### config.mk
export PLATFORM = asap7
export DESIGN_NAME = aes_key_sched_ctrl
export DESIGN_NICKNAME = d
export VERILOG_FILES = /design/src/rtl/aes_key_sched_ctrl.sv
export SDC_FILE = /design/constraint.sdc
export NUM_CORES = 2
export LEC_CHECK = 0
export BUFFER_PORTS_ARGS = -buffer_cell BUFx2_ASAP7_75t_R
export CORE_MARGIN = 2
export CORE_UTILIZATION = 50
export CORNER = BC
export CTS_BUF_LIST = BUFx4_ASAP7_75t_R
export CTS_CLUSTER_DIAMETER = 10
export DETAILED_ROUTE_END_ITERATION = 10
export HOLD_SLACK_MARGIN = 5.0
export PLACE_DENSITY_LB_ADDON = 0.2
export SYNTH_ARGS = -nofsm -noshare
export SYNTH_HDL_FRONTEND = slang
export SYNTH_SLANG_ARGS = --single-unit
### constraint.sdc
# times in ps, capacitances in fF
create_clock -name clk -period 1940 [get_ports clk]
set_input_delay 388 -clock clk [delete_from_list [all_inputs] [get_ports clk]]
set_output_delay 388 -clock clk [all_outputs]
set_load 3 [all_outputs]
### src/rtl/aes_key_sched_ctrl.sv
// AES key-schedule controller: accepts a cipher key and streams round keys
// 0..Nr one per handshake, deriving each next key through aes_roundkey.

// One step of the AES key expansion, producing the next 128-bit round key.
// AES-128: prev_key and current_key both carry round key RD-1.
// AES-256: prev_key is round key RD-2, current_key is round key RD-1.
module aes_roundkey (
  input  logic [3:0]   rd,
  input  logic [1:0]   mode,
  input  logic [127:0] prev_key,
  input  logic [127:0] current_key,
  output logic [127:0] round_key
);

  logic [31:0] temp;
  logic [31:0] n0, n1, n2, n3;

  function automatic logic [7:0] gf_mul(input logic [7:0] a, input logic [7:0] b);
    logic [7:0] p;
    logic [7:0] x;
    p = 8'h00;
    x = a;
    for (int i = 0; i < 8; i++) begin
      if (b[i]) p = p ^ x;
      x = {x[6:0], 1'b0} ^ (x[7] ? 8'h1b : 8'h00);
    end
    return p;
  endfunction

  // S-box built from the GF(2^8) inverse (x^254) followed by the affine map
  function automatic logic [7:0] sbox(input logic [7:0] x);
    logic [7:0] inv;
    logic [7:0] sq;
    inv = 8'h01;
    sq  = x;
    for (int i = 0; i < 7; i++) begin
      sq  = gf_mul(sq, sq);
      inv = gf_mul(inv, sq);
    end
    return inv ^ {inv[6:0], inv[7]} ^ {inv[5:0], inv[7:6]} ^
           {inv[4:0], inv[7:5]} ^ {inv[3:0], inv[7:4]} ^ 8'h63;
  endfunction

  function automatic logic [31:0] sub_word(input logic [31:0] w);
    return {sbox(w[31:24]), sbox(w[23:16]), sbox(w[15:8]), sbox(w[7:0])};
  endfunction

  function automatic logic [31:0] rot_word(input logic [31:0] w);
    return {w[23:0], w[31:24]};
  endfunction

  function automatic logic [7:0] rcon(input logic [3:0] i);
    case (i)
      4'd1:    return 8'h01;
      4'd2:    return 8'h02;
      4'd3:    return 8'h04;
      4'd4:    return 8'h08;
      4'd5:    return 8'h10;
      4'd6:    return 8'h20;
      4'd7:    return 8'h40;
      4'd8:    return 8'h80;
      4'd9:    return 8'h1b;
      4'd10:   return 8'h36;
      default: return 8'h00;
    endcase
  endfunction

  // AES-256 odd rounds use SubWord only; even rounds use Rcon[RD/2]
  always_comb begin
    if (mode == 2'b10 && rd[0])
      temp = sub_word(current_key[31:0]);
    else if (mode == 2'b10)
      temp = sub_word(rot_word(current_key[31:0])) ^ {rcon(rd >> 1), 24'h000000};
    else
      temp = sub_word(rot_word(current_key[31:0])) ^ {rcon(rd), 24'h000000};
    n0 = prev_key[127:96] ^ temp;
    n1 = prev_key[95:64]  ^ n0;
    n2 = prev_key[63:32]  ^ n1;
    n3 = prev_key[31:0]   ^ n2;
    round_key = {n0, n1, n2, n3};
  end

endmodule

module aes_key_sched_ctrl #(
  parameter bit SUPPORT_256 = 1'b1
) (
  input  logic         clk,
  input  logic         rst_n,
  input  logic         key_valid,
  output logic         key_ready,
  input  logic [255:0] key_in,
  input  logic [1:0]   mode,
  output logic         rk_valid,
  input  logic         rk_ready,
  output logic [127:0] rk_data,
  output logic [3:0]   rk_idx,
  output logic         rk_last,
  output logic         busy,
  output logic         err
);

  // DONE is kept in the encoding but never entered: the last handshake
  // returns straight to IDLE so a new key can be taken the next cycle.
  typedef enum logic [1:0] {IDLE, EMIT, DONE} state_t;

  state_t       state_q, state_d;
  logic [127:0] prev_r, cur_r, rk_data_r, next_key, rk_prev;
  logic [3:0]   idx_r, nr_r, rd;
  logic [1:0]   mode_r;
  logic         rk_last_r, err_r, mode_ok, last_hs;

  assign mode_ok = (mode == 2'b00) || (SUPPORT_256 && mode == 2'b10);
  assign rd      = idx_r + 4'd1;
  assign rk_prev = (mode_r == 2'b10) ? prev_r : cur_r;
  assign last_hs = rk_ready && (idx_r == nr_r);
  assign rk_data = rk_data_r;
  assign rk_idx  = idx_r;
  assign rk_last = rk_last_r;
  assign err     = err_r;

  aes_roundkey u_roundkey (
    .rd          (rd),
    .mode        (mode_r),
    .prev_key    (rk_prev),
    .current_key (cur_r),
    .round_key   (next_key)
  );

  // State register
  always_ff @(posedge clk or negedge rst_n) begin
    if (!rst_n) state_q <= IDLE;
    else        state_q <= state_d;
  end

  // Next-state logic and the handshake/status outputs derived from state
  always_comb begin
    state_d   = state_q;
    key_ready = 1'b0;
    rk_valid  = 1'b0;
    busy      = 1'b0;
    case (state_q)
      IDLE: begin
        key_ready = 1'b1;
        if (key_valid && mode_ok) state_d = EMIT;
      end
      EMIT: begin
        rk_valid = 1'b1;
        busy     = 1'b1;
        if (last_hs) state_d = IDLE;
      end
      default: state_d = IDLE;
    endcase
  end

  // Key registers: load on accept, advance one round key per handshake
  always_ff @(posedge clk or negedge rst_n) begin
    if (!rst_n) begin
      prev_r    <= '0;
      cur_r     <= '0;
      rk_data_r <= '0;
      idx_r     <= '0;
      nr_r      <= '0;
      mode_r    <= '0;
      rk_last_r <= 1'b0;
      err_r     <= 1'b0;
    end else begin
      err_r <= 1'b0;
      if (state_q == IDLE && key_valid) begin
        if (!mode_ok) begin
          err_r <= 1'b1;
        end else begin
          mode_r    <= mode;
          idx_r     <= '0;
          rk_last_r <= 1'b0;
          rk_data_r <= key_in[255:128];
          if (mode == 2'b10) begin
            prev_r <= key_in[255:128];
            cur_r  <= key_in[127:0];
            nr_r   <= 4'd14;
          end else begin
            cur_r <= key_in[255:128];
            nr_r  <= 4'd10;
          end
        end
      end else if (state_q == EMIT && rk_ready) begin
        if (idx_r == nr_r) begin
          idx_r     <= '0;
          rk_last_r <= 1'b0;
        end else begin
          idx_r     <= rd;
          rk_last_r <= (rd == nr_r);
          if (mode_r == 2'b10 && idx_r == 4'd0) begin
            rk_data_r <= cur_r;
          end else begin
            rk_data_r <= next_key;
            prev_r    <= cur_r;
            cur_r     <= next_key;
          end
        end
      end
    end
  end

endmodule

* After elaboration in Yosys (flattened, before gate mapping)
Memory sizes are Yosys's and may differ from the RTL's.
Cells that the tools add are included.
** Cells by class
- Reductions and logical operators :: 16
- Equal/unequal tests :: 11
- Add/subtract/negate cells :: 1
- Shift-type cells :: 0
- Multiplexer cells :: 4649
- $mul :: 0
- Bitwise gates (word level) :: 2278
- Div/mod/pow operators :: 0
- Order comparisons :: 0
** Operators by type and width (count)
- $mux W8 :: 3496
- $xor A8 B8 Y8 :: 2176
- $mux W5 :: 1048
- $mux W128 :: 15
- $xor A32 B32 Y32 :: 6
- $mux W7 :: 12
- $not A1 Y1 :: 84
- $mux W6 :: 12
- $mux W32 :: 2
- $mux W4 :: 16
- $not A4 Y4 :: 12
- $mux W3 :: 13
- $mux W2 :: 14
- $mux W1 :: 20
- $ne A2 B2 Y1 const B :: 5
- $eq A4 B4 Y1 :: 2
- $logic_and A1 B1 Y1 :: 6
- $reduce_and A2 Y1 :: 3
- $reduce_and A5 Y1 :: 1
- $add A4 B1 Y4 const B :: 1
- $eq A2 B2 Y1 const B :: 2
- $logic_not A2 Y1 :: 2
- $logic_not A4 Y1 :: 1
- $pmux W2 S2 :: 1
- other kinds (5) :: 5
** Storage, ports and cells
- Memory bits (read-only) :: 256
- Memories kept :: 2
- Register bits after elaboration :: 398
- Output and inout port bits :: 137
- Bits in latches :: 0
- Bits in writable memories :: 0
** Memories
- (no name shown) :: words 16, bits a word 8, read ports 1, clocked after memory_dff 0, write ports 0, RTL line 53 : case (i)
- (no name shown) :: words 16, bits a word 8, read ports 1, clocked after memory_dff 0, write ports 0, RTL line 53

* Logic depth before layout (Yosys ltp)
- Depth after elaboration :: 264
- Depth in mapped cells :: 64

* Cells and area by module
A second synthesis with hierarchy kept.
** Unflattened totals
- Cells, all modules :: 9439
- Area, all modules :: 1202.763 um^2
** Modules (own cells, without submodules)
- aes_roundkey :: seq. area each 0.000 um^2, area an instance 830.914 um^2, cells an instance 6805, instances 1
- aes_key_sched_ctrl :: seq. area each 149.737 um^2, area an instance 371.848 um^2, cells an instance 2634, instances 1

* Worst setup path before layout
Ideal clock, no wire load.
- Kind :: reg-to-reg
- From :: register cur_r[7]
- To :: register cur_r[5]
- Setup time :: 14.7 ps
- Buffers on the path :: 4
- Stages on the path, launching flop included :: 59
- Arrival :: 1498.6 ps
- Data required time :: 1925.3 ps
- Period minus slack after synthesis :: 1513.3 ps
- Path slack :: 426.7 ps
- Cell sequence :: DFFASRHQNx1 > BUFx4f > XNOR2x2 > XNOR2x2 > AND2x2 > XNOR2x2 > BUFx2 > OA211x2 > OR4x1 > OA211x2 > AOI211x1 > XNOR2x2 > OR3x1 > OA211x2 > OR3x2 > NAND2x1 > XOR2x2 > XNOR2x2 > [... 23 more ...] > BUFx3 > XNOR2x2 > OA211x2 > OR4x1 > AO22x1 > AO211x2 > NAND3x1 > AND4x1 > OR4x2 > AND3x2 > OR2x2 > AND4x1 > NOR3x2 > XNOR2x1 > OR4x1 > OA211x2 > OAI21x1 > OA21x2
** Between the ends
- Cells in the longest elaborated chain, start to end :: 198
** Ends and longest elaborated chain
- start: declaration :: RTL line 108 : logic [127:0] prev_r, cur_r, rk_data_r, next_key, rk_prev;
- start signal: assignment :: RTL line 179 : cur_r <= key_in[127:0];
- start signal: assignment :: RTL line 182 : cur_r <= key_in[255:128];
- start signal: assignment :: RTL line 198 : cur_r <= next_key;
- $mux W5 or $mux W8 (tied branches) :: RTL line 25, 24
- $xor A8 B8 Y8 or $mux W8 (tied branches) :: RTL line 25, 70
- $xor A8 B8 Y8 :: RTL line 24 : if (b[i]) p = p ^ x;
- $mux W8 :: RTL line 24
- $mux W8 :: RTL line 70 : if (mode == 2'b10 && rd[0])
- $xor A8 B8 Y8 :: RTL line 24
- $mux W8 :: RTL line 24
- $mux W8 :: RTL line 70
- [... 182 more ...]
- $xor A32 B32 Y32 (*) :: RTL line 76 : n0 = prev_key[127:96] ^ temp;
- $xor A32 B32 Y32 (*) :: RTL line 77 : n1 = prev_key[95:64] ^ n0;
- $xor A32 B32 Y32 (*) :: RTL line 78 : n2 = prev_key[63:32] ^ n1;
- $xor A32 B32 Y32 (*) :: RTL line 79 : n3 = prev_key[31:0] ^ n2;
- $mux W128 (*) :: RTL line 193 : if (mode_r == 2'b10 && idx_r == 4'd0) begin
- $mux W128 (*) :: RTL line 187 : if (idx_r == nr_r) begin
- $mux W128 (*) :: RTL line 186 : end else if (state_q == EMIT && rk_ready) begin
- $mux W128 (*) :: RTL line 169 : if (state_q == IDLE && key_valid) begin
Mark *: on every way between the ends. The rest lies on a longest branch, timed or not. The select of a mux whose other input is x is not followed.
A chain may end at the register's enable or synchronous reset.

* Worst setup path in the final report
- From :: register cur_r[5]
- To :: register cur_r[5]
** Between the ends
- Cells in the longest elaborated chain, start to end :: 196
** Ends and longest elaborated chain (RTL line)
- $xor A8 B8 Y8 or $mux W8 (tied branches) :: 25, 24
- $xor A8 B8 Y8 or $mux W8 (tied branches) :: 24, 70
- $mux W8 or $xor A8 B8 Y8 (tied branches) :: 24
- $mux W8 (on tied branches) :: 70, 24
- $xor A8 B8 Y8 or $mux W8 (tied branches) :: 24, 70
- $mux W8 or $xor A8 B8 Y8 (tied branches) :: 24
- $mux W8 (on tied branches) :: 70, 24
- $xor A8 B8 Y8 or $mux W8 (tied branches) :: 24, 70
- [... 180 more ...]
- $xor A32 B32 Y32 :: 76
- $xor A32 B32 Y32 :: 77
- $xor A32 B32 Y32 :: 78
- $xor A32 B32 Y32 :: 79
- $mux W128 (*) :: 193
- $mux W128 (*) :: 187
- $mux W128 (*) :: 186
- $mux W128 (*) :: 169
Marked as above.

==> results.md <==
* Status: complete, but fails checks
* Failing checks: slew limit
* Drc violations at 0
* Die area at 2900 µm²
* Crit path from: cur_r[5]
* Share of cells above drive strength 1 at between 40% and 50%
* CP top delay family: XOR/XNOR gates
* CTS H-tree lvls at 3
* Max Fclk at around 550 MHz
* Main synth FF type: DFFASRHQNx1
* HP Class: reg -> reg
* Slew @ Worst Pin at around 340 ps
* Critical Path Fanout Max at 23
* Hold path depth at 1
* Post-CTS Setup Bufs at 0
* TritonCTS buffer count at 73
* Design area at ~1300 µm²
* Crit path kind: reg -> reg
* Vias per cell at approximately 9
* Dpl cell area at about 1300 µm²
* I/O Buffers at around 400
* Ant diodes at 0
* CP Buf/Inv Count at 0
* RR Startpoint: cur_r[5]
* Ys async rst share at 100%
* Clk Latency, worst-skew pair at ~86 ps
* CTS Sinks at just under 400
* Hold buffers post-CTS at 0
* Placeable Area at 2470 µm²
* Worst Reg-to-Reg Cells at 55
* CP max stage cell: DFFASRHQNx1
* Final Net Count at roughly 10,000
* Max-cap violations at 0
* Post-DP HPWL at between 20 and 30 mm
* CP required at 2010 ps
* Hold wc startpoint: prev_r[119]
* Top cells by count, synth: XNOR2x2 (1,944), AND2x2 (891), AO21x1 (751)
* Mapped Cells at 9,892
* Row count at between 150 and 200
* Worst clock skew at ~7.4 ps
* Number of global-route vias before repair at around 84,000
* Crit-path most repeated cell: XNOR2x1
* Final Wtd Congestion at roughly 0.64
* First-pass GRT wire length at roughly 52 mm
* Ys Warns at 1
* DRT antenna net count at 0
* Iter 0 DRT Violations at ~2,200
* Post-Syn Area at around 1200 µm²
* Seq cells post-synth at approximately 400
* Clk root buf: BUFx4
* Crit path launch type: flip-flop
* CTS tree: built
* DR pass1 iterations at 6
* Clk slew on worst S/H paths at between 10 and 15 ps
* R2R Setup Slk at around 130 ps
* Hold Vio Cnt, Final at 0
* Worst setup EP type: flip-flop
* Slew Limit Fails at 24
* Seq/Total Area, Yosys at between 10% and 20%
* Mean Syn Cell Area at 0.126 µm²
* Die Wd at about 54 µm
* CTS max path bufs at 3
* Gr usage total at 14.5%
* Final setup viols at 0
* Slew headroom at -7.16%
* Total gr overflow at 0
* Detailed Route WL at between 30 and 40 mm
* Resize count post-CTS at 0
* R2R Path End: cur_r[5]
* Hold endpoint: prev_r[119]
* Largest net degree at the start of global routing at about 140
* Synth cell types at 64
* Total number of vias at between 90,000 and 100k
* Avg WL per Cell at between 3 and 4 µm
* Starting density of the core at ~50%
* I/O Pins at roughly 400
* Chip height at approximately 54 µm
* Most common cell in the netlist: XNOR2x2
* Area Growth Syn to Fin at 1.81%
* TNS Setup at 0 ps
* RSZ-0062 raised after global routing: no
* Synth top area share at approximately 25%
* Area leader, netlist: XNOR2x2
* Arrival time worst endpoint at 1880 ps
* Tmin final at 1811 ps
* Ranking of synthesized cells by area: XNOR2x2 (25%), DFFASRHQNx1 (12%), AND2x2 (6.3%)
* Final period util at roughly 93%
* CP max stage delay at 97 ps
metrics by stage:
stage                     util (%)  setup WS [ps]  hold slack [ps]  cells
final                         51.2            129             39.3  10700
after global placement        50.7            182             38.7  10600
after detailed placement      50.7            164             39.2  10600
after global routing          51.2           91.0             40.4  10700
after CTS                     51.2            160             39.4  10700
after floorplan                  -            427             36.8  10300
registers in the layout, indices dropped and copies added (netlist names):
register  count
rk_idx        4
rk_data     128
prev_r      128
mode_r        2
err           1
nr_r          2
state_q       1
cur_r       128
rk_last       1
worst max-delay path by stage:
stage / end / slack (ps) / cells after the start
4_1_cts: cur_r[5] / 160 / 55
6_report: cur_r[5] / 129 / 55
5_1_grt: cur_r[5] / 91 / 55
2_1_floorplan: cur_r[5] / 427 / 58
3_5_place_dp: cur_r[5] / 164 / 55
3_3_place_gp: cur_r[5] / 182 / 55
logic make-up (layout without fill, tap and decap cells):
family / after synthesis / after routing / share of synthesized area, %
xor+xnor: 2435 / 2435 / 31.6
simple gates: 3276 / 3276 / 24.5
other cells: 1 / 395 / 0.00352
fa+ha+maj: 5 / 5 / 0.0528
buf+inv: 1034 / 1015 / 5.95
flops: 395 / 395 / 12.0
compound gates: 2746 / 2746 / 25.8
placed cells by master (no fill, tap or decap), types with 117 or more instances in the layout:
cell type,count
XNOR2x2,1944
XNOR2x1,163
NOR2x1,355
BUFx2,397
XOR2x2,326
OR2x2,117
NAND2x1,573
OA21x2,471
AND2x2,890
AND3x1,562
DFFASRHQNx1,395
AOI22x1,125
INVx1,446
OAI21x1,165
TIEHIx1,395
OR3x1,325
AO21x1,749
OA211x2,415
AOI21x1,303
area by class of cell:
cell class                 instances  area, µm²
fill                           13100       1210
multi-input combinational       8462       1020
sequential                       395        150
timing repair buffer             443       34.1
inverter                         453       19.9
tie                              395       17.3
tap                              461       13.4
clock buffer                      98       10.0
clock inverter                    21       1.30
metal layers:
metal  track usage, %  vias up  wire [µm]
M5               3.07       47       1240
M1                  -    34200          -
M6             0.0550       16         35
M4               6.39      854       5530
M2               32.7    54400      12800
M3               28.4     7443      17200
M7              0.193        -         64
Power is not shown: default switching activity piles up to over one toggle a cycle in this logic, so the estimate is an artifact.
